File: config.mk
export PLATFORM = ihp-sg13g2
export DESIGN_NAME = counter_ctrl_input
export DESIGN_NICKNAME = d
export VERILOG_FILES = /design/src/rtl/counter_ctrl_pkg.sv /design/src/rtl/sync_debounce.sv /design/src/rtl/counter_ctrl_input.sv
export SDC_FILE = /design/constraint.sdc
export NUM_CORES = 1
export LEC_CHECK = 0
export BUFFER_PORTS_ARGS = -buffer_cell sg13g2_buf_1
export CELL_PAD_IN_SITES_DETAIL_PLACEMENT = 1
export CELL_PAD_IN_SITES_GLOBAL_PLACEMENT = 1
export CORE_MARGIN = 25
export CORE_UTILIZATION = 55
export CTS_CLUSTER_SIZE = 8
export DETAILED_ROUTE_END_ITERATION = 6
export PLACE_DENSITY_LB_ADDON = 0.05
export SYNTH_ARGS = -nofsm -noshare
export SYNTH_HDL_FRONTEND = slang
export SYNTH_SLANG_ARGS = --single-unit
File: constraint.sdc
create_clock -name clk -period 3 [get_ports clk]
set_clock_uncertainty 0.2 [all_clocks]
set_input_delay 0.15 -clock clk [delete_from_list [all_inputs] [get_ports clk]]
set_output_delay 0.15 -clock clk [all_outputs]
set_load 0.05 [all_outputs]
File: src/rtl/counter_ctrl_pkg.sv
// Shared types and helpers for the counter-group control front-end.
// Defines event and FSM encodings, the pending-count limit and the quadrature step lookup.
package counter_ctrl_pkg;

    typedef enum logic [2:0] {
        EV_NONE,
        EV_CLR,
        EV_NEXT,
        EV_PREV,
        EV_INC_FWD,
        EV_INC_REV
    } ctrl_event_t;

    typedef enum logic [1:0] {
        ST_IDLE,
        ST_SETUP,
        ST_PULSE,
        ST_GAP
    } emit_state_t;

    typedef enum logic [1:0] {
        Q_NONE,
        Q_FWD,
        Q_REV,
        Q_ERR
    } quad_step_t;

    localparam int PEND_MAX = 15;

    // Gray {A,B} -> wheel position 0..3; the position delta modulo 4 gives the step.
    function automatic quad_step_t quad_step(input logic [1:0] prev_ab, input logic [1:0] cur_ab);
        logic [1:0] delta;
        delta = {cur_ab[1], ^cur_ab} - {prev_ab[1], ^prev_ab};
        case (delta)
            2'd0:    quad_step = Q_NONE;
            2'd1:    quad_step = Q_FWD;
            2'd3:    quad_step = Q_REV;
            default: quad_step = Q_ERR;
        endcase
    endfunction

endpackage

File: src/rtl/sync_debounce.sv
// Two-flop synchronizer followed by a debounce counter.
// The output takes the new level only after DEBOUNCE_CYCLES consecutive differing samples.
module sync_debounce #(
    parameter int DEBOUNCE_CYCLES = 50000
) (
    input  logic clk,
    input  logic rst_n,
    input  logic din,
    output logic dout
);

    localparam int CW = (DEBOUNCE_CYCLES > 1) ? $clog2(DEBOUNCE_CYCLES) : 1;
    localparam logic [CW-1:0] CNT_LAST = CW'(DEBOUNCE_CYCLES - 1);

    logic [1:0]    sync_q;
    logic [CW-1:0] cnt;

    always_ff @(posedge clk or negedge rst_n) begin
        if (!rst_n) begin
            sync_q <= '0;
            cnt    <= '0;
            dout   <= 1'b0;
        end else begin
            sync_q <= {sync_q[0], din};
            if (sync_q[1] == dout) begin
                cnt <= '0;
            end else if (cnt == CNT_LAST) begin
                dout <= sync_q[1];
                cnt  <= '0;
            end else begin
                cnt <= cnt + 1'b1;
            end
        end
    end

endmodule

File: src/rtl/counter_ctrl_input.sv
// Operator-control front-end: debounces encoder and buttons, decodes detents and
// emits non-overlapping selector/incrementor/clr strobes with reverse set up and held.
module counter_ctrl_input
    import counter_ctrl_pkg::*;
#(
    parameter int DEBOUNCE_CYCLES = 50000,
    parameter int PULSE_CYCLES    = 4,
    parameter int GAP_CYCLES      = 4,
    parameter int DETENT_STEPS    = 4
) (
    input  logic clk,
    input  logic rst_n,
    input  logic enc_a,
    input  logic enc_b,
    input  logic btn_next,
    input  logic btn_prev,
    input  logic btn_clr,
    output logic selector,
    output logic incrementor,
    output logic clr,
    output logic reverse,
    output logic busy,
    output logic enc_err,
    output logic drop
);

    localparam int AW = $clog2(DETENT_STEPS + 1) + 1;
    localparam logic signed [AW-1:0] ACC_TOP = AW'(DETENT_STEPS - 1);
    localparam logic signed [AW-1:0] ACC_BOT = AW'(1 - DETENT_STEPS);
    localparam logic signed [4:0]    PEND_HI = 5'(PEND_MAX);
    localparam logic signed [4:0]    PEND_LO = 5'(-PEND_MAX);
    localparam int CNT_MAX = (PULSE_CYCLES > GAP_CYCLES) ? PULSE_CYCLES : GAP_CYCLES;
    localparam int CW = (CNT_MAX > 1) ? $clog2(CNT_MAX) : 1;
    localparam logic [CW-1:0] PULSE_LAST = CW'(PULSE_CYCLES - 1);
    localparam logic [CW-1:0] GAP_LAST   = CW'(GAP_CYCLES - 1);

    // Bit order: {A, B, next, prev, clr}
    logic [4:0] raw_in;
    logic [4:0] db;
    assign raw_in = {enc_a, enc_b, btn_next, btn_prev, btn_clr};

    for (genvar i = 0; i < 5; i++) begin : g_db
        sync_debounce #(.DEBOUNCE_CYCLES(DEBOUNCE_CYCLES)) u_db (
            .clk  (clk),
            .rst_n(rst_n),
            .din  (raw_in[i]),
            .dout (db[i])
        );
    end

    logic [1:0]           ab_q;
    logic [2:0]           btn_q;
    logic [2:0]           btn_rise;
    quad_step_t           step;
    logic signed [AW-1:0] acc;
    logic                 det_fwd;
    logic                 det_rev;

    assign step     = quad_step(ab_q, db[4:3]);
    assign btn_rise = db[2:0] & ~btn_q;
    assign det_fwd  = (step == Q_FWD) && (acc == ACC_TOP);
    assign det_rev  = (step == Q_REV) && (acc == ACC_BOT);

    always_ff @(posedge clk or negedge rst_n) begin
        if (!rst_n) begin
            ab_q    <= '0;
            btn_q   <= '0;
            acc     <= '0;
            enc_err <= 1'b0;
        end else begin
            ab_q    <= db[4:3];
            btn_q   <= db[2:0];
            enc_err <= (step == Q_ERR);
            if (det_fwd || det_rev) begin
                acc <= '0;
            end else if (step == Q_FWD) begin
                acc <= acc + 1'b1;
            end else if (step == Q_REV) begin
                acc <= acc - 1'b1;
            end
        end
    end

    logic              pend_clr;
    logic              pend_next;
    logic              pend_prev;
    logic signed [4:0] pend_cnt;
    logic signed [4:0] pend_after_take;
    logic              take_clr;
    logic              take_sel;
    logic              take_inc;
    logic              next_set;
    logic              prev_set;

    assign next_set = btn_rise[2] | (pend_next & ~take_sel);
    assign prev_set = btn_rise[1] | (pend_prev & ~take_sel);

    always_comb begin
        pend_after_take = pend_cnt;
        if (take_inc) begin
            pend_after_take = (pend_cnt > 5'sd0) ? pend_cnt - 5'sd1 : pend_cnt + 5'sd1;
        end
    end

    // The event taken this cycle is removed before the new detent is applied,
    // so saturation is judged against what actually remains queued.
    always_ff @(posedge clk or negedge rst_n) begin
        if (!rst_n) begin
            pend_clr  <= 1'b0;
            pend_next <= 1'b0;
            pend_prev <= 1'b0;
            pend_cnt  <= '0;
            drop      <= 1'b0;
        end else begin
            pend_clr  <= btn_rise[0] | (pend_clr & ~take_clr);
            pend_next <= next_set & ~prev_set;
            pend_prev <= prev_set & ~next_set;
            pend_cnt  <= pend_after_take;
            drop      <= 1'b0;
            if (det_fwd) begin
                if (pend_after_take == PEND_HI) drop <= 1'b1;
                else pend_cnt <= pend_after_take + 5'sd1;
            end else if (det_rev) begin
                if (pend_after_take == PEND_LO) drop <= 1'b1;
                else pend_cnt <= pend_after_take - 5'sd1;
            end
        end
    end

    emit_state_t   state, state_n;
    ctrl_event_t   ev, ev_n;
    logic [CW-1:0] cnt, cnt_n;
    logic          reverse_n;
    logic          sel_n;
    logic          inc_n;
    logic          clr_n;

    always_comb begin
        state_n   = state;
        ev_n      = ev;
        cnt_n     = cnt;
        reverse_n = reverse;
        take_clr  = 1'b0;
        take_sel  = 1'b0;
        take_inc  = 1'b0;
        case (state)
            ST_IDLE: begin
                if (pend_clr) begin
                    ev_n     = EV_CLR;
                    take_clr = 1'b1;
                    state_n  = ST_SETUP;
                end else if (pend_next) begin
                    ev_n      = EV_NEXT;
                    take_sel  = 1'b1;
                    reverse_n = 1'b0;
                    state_n   = ST_SETUP;
                end else if (pend_prev) begin
                    ev_n      = EV_PREV;
                    take_sel  = 1'b1;
                    reverse_n = 1'b1;
                    state_n   = ST_SETUP;
                end else if (pend_cnt != 5'sd0) begin
                    take_inc  = 1'b1;
                    ev_n      = (pend_cnt > 5'sd0) ? EV_INC_FWD : EV_INC_REV;
                    reverse_n = (pend_cnt < 5'sd0);
                    state_n   = ST_SETUP;
                end
            end
            ST_SETUP: begin
                state_n = ST_PULSE;
                cnt_n   = '0;
            end
            ST_PULSE: begin
                if (cnt == PULSE_LAST) begin
                    state_n = ST_GAP;
                    cnt_n   = '0;
                end else begin
                    cnt_n = cnt + 1'b1;
                end
            end
            ST_GAP: begin
                if (cnt == GAP_LAST) begin
                    state_n = ST_IDLE;
                    ev_n    = EV_NONE;
                end else begin
                    cnt_n = cnt + 1'b1;
                end
            end
            default: state_n = ST_IDLE;
        endcase
        sel_n = (state_n == ST_PULSE) && ((ev_n == EV_NEXT) || (ev_n == EV_PREV));
        inc_n = (state_n == ST_PULSE) && ((ev_n == EV_INC_FWD) || (ev_n == EV_INC_REV));
        clr_n = (state_n == ST_PULSE) && (ev_n == EV_CLR);
    end

    always_ff @(posedge clk or negedge rst_n) begin
        if (!rst_n) begin
            state       <= ST_IDLE;
            ev          <= EV_NONE;
            cnt         <= '0;
            reverse     <= 1'b0;
            selector    <= 1'b0;
            incrementor <= 1'b0;
            clr         <= 1'b0;
            busy        <= 1'b0;
        end else begin
            state       <= state_n;
            ev          <= ev_n;
            cnt         <= cnt_n;
            reverse     <= reverse_n;
            selector    <= sel_n;
            incrementor <= inc_n;
            clr         <= clr_n;
            busy        <= (state_n != ST_IDLE);
        end
    end

endmodule

Yosys cells after proc, flatten, opt, wreduce, memory -nomap -nowiden:

Cells that the tools add are included.
Widths: inputs -> output; s select.

* bitwise operators: 20
* order comparisons: 2
* add/sub/neg operators: 13
* muxes and demuxes: 55
* reduce and logical (&&, ||, !) cells: 24
* equality and inequality tests: 30

Operators with widths (number)
* $mux 16: 10
* $add 16x1->16 const B: 5
* $eq 16x16->1 const B: 5
* $mux 5: 6
* $mux 1: 19
* $mux 2: 8
* $mux 3: 5
* $eq 2x2->1 const B: 7
* $mux 4: 3
* $pmux 2 s3: 2
* $reduce_and 2->1: 6
* $add 5x2->5 const B: 2
* $eq 5x5->1 const B: 2
* $not 1->1: 10
* $sub 5x2->5 const B: 2
* $reduce_bool 3->1: 3
* $eq 4x3->1 const B: 2
* $pmux 2 s4: 1
* $eq 2x1->1 const B: 3
* $eq 3x2->1 const B: 2
* $eq 3x3->1 const B: 2
* $pmux 3 s2: 1
* $and 1x1->1: 5
* $eq 1x1->1: 5
* 18 further kinds: 28

* input bits: 7
* word-level logic and storage cells: 176
* register bits: 126

Longest topological paths before layout:

Gate-level depths: netlist of run 1.

* depth in word-level cells: 11
* mapped depth: 9
* depth with buffers taken out: 6

By module:

A second synthesis of run 1 with hierarchy kept.

* cell total of the unflattened synthesis: 636
* area total of the unflattened synthesis: 11363.3 µm²

Modules (own cells, without submodules)
* sync_debounce: instances 5, cells an instance 85, sequential area each 930.8 µm², area each 1609.4 µm²
* counter_ctrl_input: instances 1, cells an instance 211, sequential area each 1518.7 µm², area each 3316.5 µm²

Worst setup path before layout of run 1:

No wires, ideal clock.

* path kind: register to register
* start point: register g_db[4].u_db.dout
* end point: register pend_cnt[2]
* slack: 1.552 ns
* arrival: 1.130 ns
* period minus slack after synthesis: 1.448 ns
* cell stages (with the launch flop): 8
* path buffers: 1
* path through: dfrbpq_1 -> xnor2_1 -> and2_1 -> nand4_1 -> buf_4 -> or4_1 -> o21ai_1 -> mux2_1

* cells in the longest elaborated chain, start to end: 8
* elaborated cells between the ends (all ways): 12
* classes of those cells: add/sub (1); eq/ne (4); mux (3); reduce/logical (4)

Ends and longest elaborated chain
* from (decl): line sync_debounce.sv:9 `output logic dout`
* from (signal assigned): line sync_debounce.sv:28 `dout <= sync_q[1];`
* $reduce_xor 2->1: line counter_ctrl_pkg.sv:33 `delta = {cur_ab[1], ^cur_ab} - {prev_ab[1], ^prev_ab};`
* $sub 2x2->2 (*): line counter_ctrl_pkg.sv:33
* $eq 2x2->1, or another cell as far along: line counter_ctrl_pkg.sv:34 `case (delta)`
* $pmux 2 s3 (*): line counter_ctrl_pkg.sv:34
* $eq 2x2->1: line counter_ctrl_input.sv:62 `assign det_rev = (step == Q_REV) && (acc == ACC_BOT);`
* $logic_and 1x1->1: line counter_ctrl_input.sv:62
* $mux 5: line counter_ctrl_input.sv:123 `end else if (det_rev) begin`
* $mux 5 (*): line counter_ctrl_input.sv:120 `if (det_fwd) begin`
* to (signal assigned): line counter_ctrl_input.sv:118 `pend_cnt <= pend_after_take;`
* to (signal assigned): line counter_ctrl_input.sv:122 `else pend_cnt <= pend_after_take + 5'sd1;`
* to (signal assigned): line counter_ctrl_input.sv:125 `else pend_cnt <= pend_after_take - 5'sd1;`
* to (decl): line counter_ctrl_input.sv:87 `logic signed [4:0] pend_cnt;`

Every way passes the cells marked *; elsewhere a longest branch is shown, timed or not.
A chain may end at the register's enable or synchronous reset.

Final worst setup path of run 1:

Ends and elaborated chain as after synthesis.

==> summary by stage, run 1 <==
Outcome
The flow ran to the end, but the final reports show violations. The checks that failed: max-fanout violations.

Clock tree
The deepest level of the CTS H-tree is 5. Clock latency on the worst-skew pair, taken at its later pin, is between 0.3 and 0.4 ns. The clock root buffer is sg13g2_buf_8. In this run, post-CTS repair resized a total of 0 instances. TritonCTS built the clock tree. The number of clock sinks is approximately 130.

Clock tree synthesis inserted a total of 49 buffers. After clock tree synthesis, the clock-pin slew on the worst setup and hold paths is 0.02 ns. The maximum clock path buffer count is 3.

Timing
In this run the tightest slew margin relative to its limit is 0.865. Setup repair after global routing left no endpoint under its margin. The number of max-fanout violations in the final report is 1. Based on the critical path, the design can be clocked at up to 552 MHz.

The number of max-slew violations in the final report is 0. Of the available clock period, the critical path in the final layout requires 0.604. The total of endpoints with negative setup slack in the final report is 0. The number of hold-slack violations in the final timing report came to 0. The total negative slack for setup checks is 0 ns. The final critical delay including setup and external delays is 1.81 ns. For the pin with the worst max-slew slack, the measured transition is 0.339 ns.

Global route
Entering global routing, the biggest net connects 17 pins. The overall fraction of global-route tracks in use is 0.0692. The via count of the first global-routing pass is about 5,000. For this run the aggregate overflow at the end of global routing stands at 0. The first-pass GRT wire length is 30.2 mm. The initial antenna violation count is 0.

Detailed routing
In the final routing, the length of wire on Metal2 measures roughly 11 mm. The number of design rule violations left after detail routing is 0. The number of search-and-repair iterations in the first detailed-routing pass is 4. The average detailed-routed wire length per instance is 25.4 um. The amount of wire on Metal3 after detailed routing is about 7.2 mm. Using the TritonRoute via totals, the vias-per-cell ratio works out to 6.31.

The highest layer touched by signal routing is Metal4. The via count is around 4,500. The remaining number of nets flagged by the antenna check after routing is 0. The final layout contains routed wiring with a total length of roughly 18 mm. The number of DRC violations after detailed-routing iteration 0 is roughly 250. The routed design uses 194 um of Metal4 wire.

Yosys
The cell count after synthesis is 624. The fraction of the yosys area taken by sequential cells is 0.552. The netlist area before placement is approximately 11,000 um2.

The share of synthesized area in the top cell type comes to 0.552. After synthesis, the cell types taking the most area are sg13g2_dfrbpq_1 (55%), sg13g2_nor2_1 (7.7%), sg13g2_xnor2_1 (5.7%). The synthesized netlist contains 35 unique library cells.

The count of warnings emitted by yosys is 1. The post-synth net total is between 600 and 700. A synthesized cell averages 17.9 um2. The most used flip-flop cell after synthesis is sg13g2_dfrbpq_1. By count the netlist is led by sg13g2_dfrbpq_1 (126), sg13g2_nor2_1 (118), sg13g2_nand2_1 (47). The leading area contributor after synthesis is sg13g2_dfrbpq_1.

The most common cell in the synthesized netlist is sg13g2_dfrbpq_1. The post-synthesis register bit count is 126.

Setup path
The startpoint type of the worst setup path is a flip-flop. The critical path goes through xnor2_1 -> and2_1 -> nand4_1 -> or4_1 -> o21ai_1 -> mux2_1. The critical path is of the reg2reg type. The worst setup path is captured at a flip-flop.

The critical-path maximum fanout is 8. The largest single stage delay on the critical path is a little over 0.3 ns. The slowest stage of the critical path belongs to the cell sg13g2_nand4_1.

The worst register-to-register path has a setup slack of between 1 and 1.5 ns. STA puts the critical path data required time at between 3 and 4 ns. Data arrives at the worst endpoint at 1.86 ns.

Floorplan
In this run the core area contains 37 standard-cell rows. From left edge to right edge, the die measures between 150 and 200 um. For this floorplan the total number of well-tap instances is 0.

The die boundary height is approximately 190 um. The floorplan step defined a die boundary enclosing 37,100 um2. The I/O pin count is 14. The starting density of the core is 0.563. The placeable core area is 19,900 um2.

Placement
The placed cell count is around 640. The count of port buffers added during placement is 13. Routability-driven placement finished with a final weighted congestion of around 0.48. Detailed placement finished with a half-perimeter wire length of between 10 and 15 mm.

Final layout
The layout overhead on the synthesized area is 15.4%. After the last flow step, the layout net total stands at 713. The total of fill cells in the finished design is roughly 1,200. The sequential cells in the finished layout cover a total of 6170 um2.

The finished layout holds 706 standard cells, fillers aside. The antenna diode instance count is 0. The area used by multi-input combinational logic is ~4600 um2. The ratio of cells with drive above 1 in the final layout is 0.0892.

Pwr
The standby leakage power is around 450 nW. For this design the ratio of total power to cell area is approximately 350 nW/um2. IR analysis of the VDD net gives a maximum drop of approximately 2.4 mV.

Hold path
The worst hold path class is in2reg.

Job
The tool flagged a number of max-cap violations equal to 0.
where the power goes:
| group | internal, W | switching, W |
|---|---|---|
| Clock | 0.00158 | 0.000620 |
| Combinational | 0.0000245 | 0.0000407 |
| Sequential | 0.00230 | 0.0000132 |
what timing repair did:
item,CTS,global route
setup buffers,0,0
hold endpoints to repair,13,0
hold buffers,11,0
setup endpoints to repair,0,0
layout make-up:
type / count / share of cell area
Inverter: 18 / 0.00760
Timing Repair Buffer: 61 / 0.0421
Clock inverter: 2 / 0.000844
Multi-Input combinational cell: 450 / 0.354
Clock buffer: 49 / 0.117
Sequential cell: 126 / 0.479
logic make-up after synthesis:
group / share of synthesized area
simple gates: 0.239
mux: 0.0148
flops: 0.552
compound gates: 0.0415
xor+xnor: 0.113
buf+inv: 0.0393
flip-flops by register name, summed over array words and instances (netlist names):
register / count
pend_next: 1
pend_prev: 1
drop: 1
cnt: 2
btn_q: 3
pend_clr: 1
incrementor: 1
g_db.u_db.sync_q: 10
clr: 1
reverse: 1
enc_err: 1
busy: 1
g_db.u_db.cnt: 80
ev: 3
state: 2
g_db.u_db.dout: 5
selector: 1
pend_cnt: 5
ab_q: 2
acc: 4
metal layers:
layer / vias to the layer above / global-route usage
Metal5: - / 0
Metal2: 2056 / 0.186
Metal4: 0 / 0.000730
Metal1: 2354 / -
Metal3: 47 / 0.100
metrics by stage:
stage | utilization | hold WS, ns | cell area [um2] | setup WS (ns) | total power (W)
floorplan | - | -0.0178 | 11200 | 1.55 | 0.00235
global placement | 0.564 | -0.0154 | 11200 | 1.31 | 0.00238
CTS | 0.649 | 0.0299 | 12900 | 1.20 | 0.00460
detailed placement | 0.564 | -0.0152 | 11200 | 1.23 | 0.00238
finish | 0.649 | 0.0379 | 12900 | 1.19 | 0.00457
global route | 0.649 | 0.0145 | 12900 | 1.06 | 0.00469
critical path: cells and delay by family (launching register included):
kind / cells / cell delay [ns]
and+or+nand+nor: 3 / 0.76
xor gates and xnor gates: 1 / 0.30
DFF: 1 / 0.23
muxes: 1 / 0.11
AOI/OAI and AO/OA: 1 / 0.09
path summary, 6_finish.rpt:
check,endpoint,cells after the start,start
max in group asynchronous,g_db[1].u_db.cnt[13],6,rst_n
max,pend_cnt[2],6,g_db[4].u_db.dout
max reg2reg,pend_cnt[2],6,g_db[4].u_db.dout
min reg2reg,btn_q[1],0,g_db[1].u_db.dout
min in group asynchronous,g_db[0].u_db.cnt[1],2,rst_n
min,g_db[3].u_db.sync_q[0],2,enc_b
layout by cell type, fill, tap and decap left out:
master,n
sg13g2_or4_1,1
sg13g2_dlygate4sd3_1,11
sg13g2_buf_8,33
sg13g2_mux2_2,1
sg13g2_a21o_1,6
sg13g2_inv_1,20
sg13g2_mux2_1,8
sg13g2_nand3b_1,3
sg13g2_nor2_1,118
sg13g2_a21oi_1,12
sg13g2_and4_1,6
sg13g2_nand3_1,29
sg13g2_nand2_1,47
sg13g2_nand2b_1,10
sg13g2_or3_2,1
sg13g2_buf_16,16
sg13g2_a22oi_1,7
sg13g2_nor4_1,13
sg13g2_or4_2,1
sg13g2_and3_1,2
sg13g2_dfrbpq_1,126
sg13g2_buf_1,50
sg13g2_xnor2_1,44
sg13g2_xor2_1,43
sg13g2_nor2b_1,5
sg13g2_and2_1,18
sg13g2_or2_2,2
sg13g2_nand4_1,20
sg13g2_nor3_1,19
sg13g2_a221oi_1,4
sg13g2_nor2_2,6
sg13g2_o21ai_1,16
sg13g2_nor3_2,3
sg13g2_or3_1,2
sg13g2_or2_1,3
(Power assumes the default switching activity.)
==> inputs of run 2 (changes only) <==
--- a/config.mk
+++ b/config.mk
@@ -9,7 +9,7 @@
 export CELL_PAD_IN_SITES_DETAIL_PLACEMENT = 1
 export CELL_PAD_IN_SITES_GLOBAL_PLACEMENT = 1
 export CORE_MARGIN = 25
-export CORE_UTILIZATION = 55
+export CORE_UTILIZATION = 46
 export CTS_CLUSTER_SIZE = 8
 export DETAILED_ROUTE_END_ITERATION = 6
 export PLACE_DENSITY_LB_ADDON = 0.05
==> constraint.sdc (replaced) <==
create_clock -name clk -period 1.6 [get_ports clk]
set_clock_uncertainty 0.2 [all_clocks]
set_input_delay 0.08 -clock clk [delete_from_list [all_inputs] [get_ports clk]]
set_output_delay 0.08 -clock clk [all_outputs]
set_load 0.05 [all_outputs]
==> run 2 against run 1 <==
  * Critical path type unchanged
  * Largest power group unchanged
  * Routed wire length shrank 3.6%
  * Core utilization shrank 8.4 points
  * Design area grew 2.7%
  * First-iteration DRC count shrank 10%
  * The run ends with negative hold slack, max-fanout violations unresolved
  * Setup slack lost 1.1 ns
  * Cell count grew 4.7%
  * Sequential power grew 87%
  * Total power grew 87%
  * Non-clock buffer count grew 33
  * Die area grew 14%
==> summary by stage, run 2 (synthesis gave the netlist of run 1 again) <==
Final layout
The utilization of the core after routing came to 0.565 (-0.0839). The ratio of cells with drive above 1 in the final layout came to 0.106 (+0.0163). The antenna diode instance count came to 0 (unchanged). Leaving out fill and tap cells, the most frequent cells in the layout are sg13g2_dfrbpq_1 (126), sg13g2_nor2_1 (117), sg13g2_buf_1 (68), sg13g2_nand2_1 (47), sg13g2_xnor2_1 (44). The net count reported at finish came to 746 (+4.6%).

The register containing the most flip-flops in the final layout is g_db.u_db.cnt. The number of flip-flops under the largest register name is 80 (unchanged). Compared with the post-synthesis result, the final layout area differs by 18.5%. The non-filler instance count after layout was 739 (+4.7%). The library cell used most frequently in the layout, excluding fill and tap cells, is sg13g2_dfrbpq_1. The largest registers in the layout are g_db.u_db.cnt (80), g_db.u_db.sync_q (10).

Detailed routing
The via density per instance was 6.05 (-4.1%). The number of design rule violations left after detail routing is 0 (unchanged). The number of DRC violations after detailed-routing iteration 0 is 225 (-10%).

The via count came to 4,472 (+0.34%). The final routed wirelength across all metal layers is 17.3 mm (-3.6%). The number of search-and-repair iterations in the first detailed-routing pass came to 4 (unchanged). The average detailed-routed wire length per instance is 23.4 um (-7.9%). The remaining number of nets flagged by the antenna check after routing came to 0 (unchanged).

Timing
The number of max-slew violations in the final report is 0 (unchanged). The final worst hold slack was -0.00163 ns (-0.0396 ns). The share of the clock period used by the worst path is 0.952 (+0.348).

The fmax is 657 MHz (+19%). The worst-margin pin slew is 0.294 ns (-0.0452 ns). The worst-case headroom to the max-slew limit is 0.883 (+0.0180). The total of endpoints with negative setup slack in the final report came to 0 (unchanged). The number of max-fanout violations in the final report came to 1 (unchanged).

The number of hold-slack violations in the final timing report is 1 (+1). The final critical delay including setup and external delays is 1.52 ns (-0.288 ns).

Setup path
Traced cell by cell, the critical path runs through or3_2 -> nor2_1 -> a21o_2 -> nor2_2 -> a22oi_1 -> mux2_1. The maximum cell stage delay along the critical path came to 0.26 ns (-0.05 ns). The critical-path maximum fanout is 8 (unchanged). The startpoint type of the worst setup path is a flip-flop. The critical path is of the reg2reg type. The critical path data required time came to 1.65 ns (-1.40 ns). The cell at the slowest stage of the critical path is sg13g2_or3_2. The data arrival time of the critical path is 1.57 ns (-0.29 ns). STA classifies the critical path endpoint as a flip-flop.

Clock tree
The clock root buffer is sg13g2_buf_8. The clock latency at the later pin of the worst-skew pair came to 0.37 ns (about the same). The number of clock sinks is 126 (unchanged). The TritonCTS clock tree is done.

The clock-pin transition on the worst setup and hold timing paths was 0.02 ns (about the same). The maximum clock path buffer count is 3 (unchanged). The deepest level of the CTS H-tree came to 5 (unchanged). The number of buffers inserted during clock tree synthesis was 49 (unchanged).

Global route
The via count of the first global-routing pass is 4,870 (+0.27%). The maximum number of pins on one net before global-route repair is 17 (unchanged). The initial antenna violation count is 0 (unchanged).

The overall fraction of global-route tracks in use is 0.0576 (-0.0117). The remaining global-route overflow is 0 (unchanged). The first-pass GRT wire length is 29.2 mm (-3.3%).

Floorplan
The tap cell count is 0 (unchanged). The die boundary height is 206 um (+6.9%). The die footprint came to 42,400 um2 (+14%). The starting density of the core was 0.477 (-0.0857). The I/O pin count is 14 (unchanged). The die extent in x came to 206 um (+6.9%). The site row count is 40 (+8.1%). The placeable core area is 23,400 um2 (+18%).

Placement
The global placer's final weighted congestion was 0.475 (-0.13%). The post-DP HPWL came to 12.2 mm (-0.61%). The count of port buffers added during placement is 13 (unchanged). The placed cell count is 671 (+4.2%).

Outcome
The run finished, with violations left. The checks that failed: negative hold slack, max-fanout violations.

Job
The number of maximum-capacitance violations is 0 (unchanged).

Pwr
The maximum VDD drop is 9.41 mV (+300%). The standby leakage power is 658 nW (+46%). The power per standard cell area is 647 nW/um2 (+83%).

Hold path
The worst hold path class is reg2reg.
## run 2: cell types whose count changed in the layout (fill, tap and decap cells not counted), moves of 2 or more
cell,previous run,this run
sg13g2_buf_8,33,35
sg13g2_buf_4,0,2
sg13g2_buf_1,50,68
sg13g2_buf_2,0,7
sg13g2_dlygate4sd3_1,11,15
## run 2: final timing paths
path / from / to / slack, ns / cells after the start
worst min register to register: g_db[0].u_db.sync_q[0] / g_db[0].u_db.sync_q[1] / -0.002 / 0
min in group asynchronous: rst_n / g_db[0].u_db.cnt[7] / 0.24 / 2
worst max-delay path: state[1] / pend_cnt[2] / 0.08 / 6
worst min-delay path: g_db[0].u_db.sync_q[0] / g_db[0].u_db.sync_q[1] / -0.002 / 0
max in group asynchronous: rst_n / g_db[0].u_db.sync_q[1] / 0.45 / 5
worst max register to register: state[1] / pend_cnt[2] / 0.08 / 6
## run 2: worst max-delay path, delay by kind of cell (launching register included)
family	cells	cell delay [ns]
multiplexers	1	0.18
AO/OA/AOI/OAI	2	0.30
flip-flops	1	0.21
AND/OR/NAND/NOR	3	0.51
## run 2: cell type report
class,instances,area (um2)
clock buffers,49,1500
clock inverters,2,10.9
fillers,1453,10200
inverters,18,98.0
multi-input cells,450,4580
flip-flops and latches,126,6170
repair buffers,94,878
## run 2: per-layer routing
layer,wire length [um],share of wire,vias up,track usage
Metal5,0,0,-,0
Metal1,-,-,2424,-
Metal2,9760,0.57,2021,0.147
Metal4,132,0.0076,0,0
Metal3,7370,0.43,27,0.0897
## run 2: repair_timing
action / in CTS / in global routing
setup endpoints to repair: 0 / 8
hold endpoints to repair: 16 / 0
setup buffers: 0 / 2
resized for setup: 0 / 6
hold buffers: 15 / 0
## run 2: per-stage QoR
step / power [W] / hold slack, ns / setup TNS (ns) / area [um2] / worst slack [ns]
finish: 0.00858 / -0.00163 / 0 / 13200 / 0.0775
global route: 0.00882 / 0.0125 / -0.000840 / 13200 / -0.000840
floorplan: 0.00440 / -0.0878 / 0 / 11200 / 0.152
detailed placement: 0.00448 / -0.0355 / 0 / 11400 / 0.0743
CTS: 0.00864 / 0.00997 / 0 / 13200 / 0.0524
global placement: 0.00447 / -0.0342 / 0 / 11400 / 0.147
## run 2: power breakdown
group	internal, W	total [W]	switching, W
clock network	0.00296	0.00411	0.00115
logic	0.0000588	0.000135	0.0000761
registers	0.00431	0.00433	0.0000231
==> inputs of run 3 (changes only) <==
--- a/config.mk
+++ b/config.mk
@@ -5,14 +5,14 @@
 export SDC_FILE = /design/constraint.sdc
 export NUM_CORES = 1
 export LEC_CHECK = 0
-export BUFFER_PORTS_ARGS = -buffer_cell sg13g2_buf_1
+export BUFFER_PORTS_ARGS = -buffer_cell sg13g2_buf_2
 export CELL_PAD_IN_SITES_DETAIL_PLACEMENT = 1
 export CELL_PAD_IN_SITES_GLOBAL_PLACEMENT = 1
 export CORE_MARGIN = 25
 export CORE_UTILIZATION = 46
 export CTS_CLUSTER_SIZE = 8
 export DETAILED_ROUTE_END_ITERATION = 6
-export PLACE_DENSITY_LB_ADDON = 0.05
+export PLACE_DENSITY_LB_ADDON = 0.1
 export SYNTH_ARGS = -nofsm -noshare
 export SYNTH_HDL_FRONTEND = slang
 export SYNTH_SLANG_ARGS = --single-unit
==> run 3 against run 2 <==
  * Flip-flop and latch count unchanged
  * The flow still finishes with violations (negative hold slack, max-fanout violations)
  * Combinational power down 4%
  * Via count up 0.11%
  * Critical endpoint unchanged
==> summary by stage, run 3 (synthesis gave the netlist of run 1 again) <==
Setup path
The critical path is of the reg2reg type. The worst setup path is launched from a flip-flop. The critical path data required time came to 1.65 ns (about the same).

The maximum cell stage delay along the critical path is 0.26 ns (about the same). The minimum setup slack among reg-to-reg paths was 0.09 ns (about the same). The critical-path maximum fanout is 8 (unchanged). The data arrival time of the critical path was 1.57 ns (about the same). The worst flop-to-flop path startpoint is state[1]. The worst setup path is captured at a flip-flop.

Traced cell by cell, the critical path runs through or3_2 -> nor2_1 -> a21o_1 -> nor2_2 -> a22oi_1 -> mux2_1. The slowest stage of the critical path belongs to the cell sg13g2_or3_2. The depth of the most critical reg-to-reg path is 6 (unchanged). The worst register-to-register path ends at pend_cnt[2].

Floorplan
The tap cell count is 0 (unchanged). The die footprint is 42,400 um2 (unchanged). The I/O pin count is 14 (unchanged). The die boundary height is 206 um (unchanged). The placeable core area is 23,400 um2 (unchanged). The die extent in x was 206 um (unchanged).

The site row count is 40 (unchanged). The starting density of the core is 0.477 (unchanged).

Placement
The post-DP HPWL is 12.6 mm (+2.9%). The count of port buffers added during placement is 13 (unchanged). The global placer's final weighted congestion is 0.475 (about the same). The placed cell count is 671 (unchanged). The standard cell area after detailed placement came to 11,400 um2 (-0.22%).

The setup slack after placement is 0.0400 ns (-0.0343 ns).

Detailed routing
The remaining number of nets flagged by the antenna check after routing was 0 (unchanged). The amount of wire on Metal3 after detailed routing is 7.39 mm (+0.23%). The final routed wirelength across all metal layers is 18.0 mm (+4.1%). The Metal4 wirelength from detailed routing is 228 um (+73%). The routed length on Metal2 is 10.3 mm (+6.0%). The via count is 4,477 (+0.11%). The number of design rule violations left after detail routing was 0 (unchanged). The number of DRC violations after detailed-routing iteration 0 is 208 (-7.6%).

The number of search-and-repair iterations in the first detailed-routing pass came to 4 (unchanged). The via density per instance was 6.05 (about the same). The average detailed-routed wire length per instance is 24.3 um (+3.9%).

Final layout
The layout overhead on the synthesized area is 18.0%. In the layout the commonest cells are sg13g2_dfrbpq_1 (123), sg13g2_nor2_1 (118), sg13g2_buf_1 (67), sg13g2_nand2_1 (47), sg13g2_xnor2_1 (44). The register containing the most flip-flops in the final layout is g_db.u_db.cnt. The antenna diode instance count is 0 (unchanged).

The ratio of cells with drive above 1 in the final layout is 0.109 (+0.00391). The library cell used most frequently in the layout, excluding fill and tap cells, is sg13g2_dfrbpq_1. The final design instance area without fill came to 13,200 um2 (-0.40%).

The largest registers in the layout are g_db.u_db.cnt (80), g_db.u_db.sync_q (10). The number of flip-flops under the largest register name is 80 (unchanged). The net count reported at finish is 747 (+0.13%). The non-filler instance count after layout is 740 (+0.14%).

Timing
The worst-margin pin slew is 0.326 ns (+0.0318 ns). The number of max-slew violations in the final report is 0 (unchanged). The final critical delay including setup and external delays is 1.51 ns (-0.00816 ns). The worst-case headroom to the max-slew limit came to 0.870 (-0.0127). The final worst hold slack is -0.00370 ns (-0.00207 ns). The total negative slack for setup checks is 0 ns (unchanged). Setup repair after global routing left no endpoint under its margin. The total of endpoints with negative setup slack in the final report is 0 (unchanged). The share of the clock period used by the worst path was 0.946 (-0.00510). The number of hold-slack violations in the final timing report is 2 (+1).

The final worst slack was 0.0857 ns (+0.00816 ns). The fmax was 660 MHz (+0.54%). The number of max-fanout violations in the final report is 1 (unchanged).

Pwr
The standby leakage power came to 657 nW (-0.16%). The maximum VDD drop came to 8.43 mV (-10%). The power per standard cell area is 652 nW/um2 (+0.68%).

Global route
The overall fraction of global-route tracks in use came to 0.0596 (+0.00202). The remaining global-route overflow is 0 (unchanged). The first-pass GRT wire length came to 29.8 mm (+2.1%). The via count of the first global-routing pass came to 4,860 (-0.21%). The maximum number of pins on one net before global-route repair is 17 (unchanged).

The initial antenna violation count is 0 (unchanged).

Clock tree
The maximum clock path buffer count came to 3 (unchanged). TritonCTS built the clock tree. The deepest level of the CTS H-tree came to 5 (unchanged). The clock root buffer is sg13g2_buf_8. The clock latency at the later pin of the worst-skew pair is 0.37 ns (about the same). The number of buffers inserted during clock tree synthesis came to 49 (unchanged). The number of clock sinks is 126 (unchanged).

The clock-pin transition on the worst setup and hold timing paths is 0.02 ns (about the same).

Hold path
The hold path startpoint is g_db[1].u_db.sync_q[0]. For hold timing, the worst endpoint is g_db[1].u_db.sync_q[1]. In this run the worst hold path is classified as reg2reg. The worst hold path cell count is 0 (unchanged).

Outcome
The flow ran to the end, but the final reports show violations. The checks that failed: negative hold slack, max-fanout violations.

Job
The number of maximum-capacitance violations came to 0 (unchanged).
==> run 3: cell count changes in the layout (fill, tap and decap cells not counted), sizes merged <==
cell,previous run,this run
buf,128,131
dlygate4sd3,15,13
==> run 3: where the power goes <==
part / switching, W / internal, W
registers: 0.0000251 / 0.00431
logic: 0.0000765 / 0.0000527
clock network: 0.00118 / 0.00296
total: 0.00128 / 0.00732
==> run 3: metal layers <==
layer / vias to the layer above / track usage / share of wire
Metal1: 2421 / - / -
Metal2: 2024 / 0.157 / 0.58
Metal3: 32 / 0.0889 / 0.41
Metal4: 0 / 0 / 0.013
Metal5: - / 0 / 0
==> run 3: critical path, delay by kind of cell, from the launching register on <==
family	cells	cell delay, ns
DFF	1	0.21
AOI/OAI and AO/OA	2	0.30
muxes	1	0.18
and+or+nand+nor	3	0.51
==> run 3: repair_timing <==
item | 4_1_cts | 5_1_grt
hold buffers | 13 | 0
hold endpoints to repair | 12 | 0
setup endpoints to repair | 0 | 8
setup buffers | 0 | 5
gates resized for setup | 0 | 5
==> run 3: through the flow <==
stage / util / power, W
after CTS: 0.561 / 0.00865
after global routing: 0.563 / 0.00884
after floorplan: - / 0.00440
final: 0.563 / 0.00860
after global placement: 0.487 / 0.00447
after detailed placement: 0.487 / 0.00447
==> run 3: cell type report <==
type / count / area [um2]
Clock buffer: 49 / 1500
Clock inverter: 2 / 10.9
Fill cell: 1460 / 10200
Inverter: 18 / 98.0
Multi-Input combinational cell: 450 / 4570
Sequential cell: 126 / 6180
Timing Repair Buffer: 95 / 835
==> run 3: worst max path at each step <==
stage	cells after the start	endpoint	start	slack [ns]
2_1_floorplan	7	pend_cnt[2]	g_db[4].u_db.dout	0.15
4_1_cts	5	pend_cnt[0]	pend_cnt[1]	0.03
6_report	6	pend_cnt[2]	state[1]	0.09
5_1_grt	6	g_db[4].u_db.cnt[14]	g_db[4].u_db.cnt[0]	0.008
3_3_place_gp	5	pend_cnt[0]	pend_cnt[1]	0.04
3_5_place_dp	5	pend_cnt[0]	pend_cnt[1]	0.04
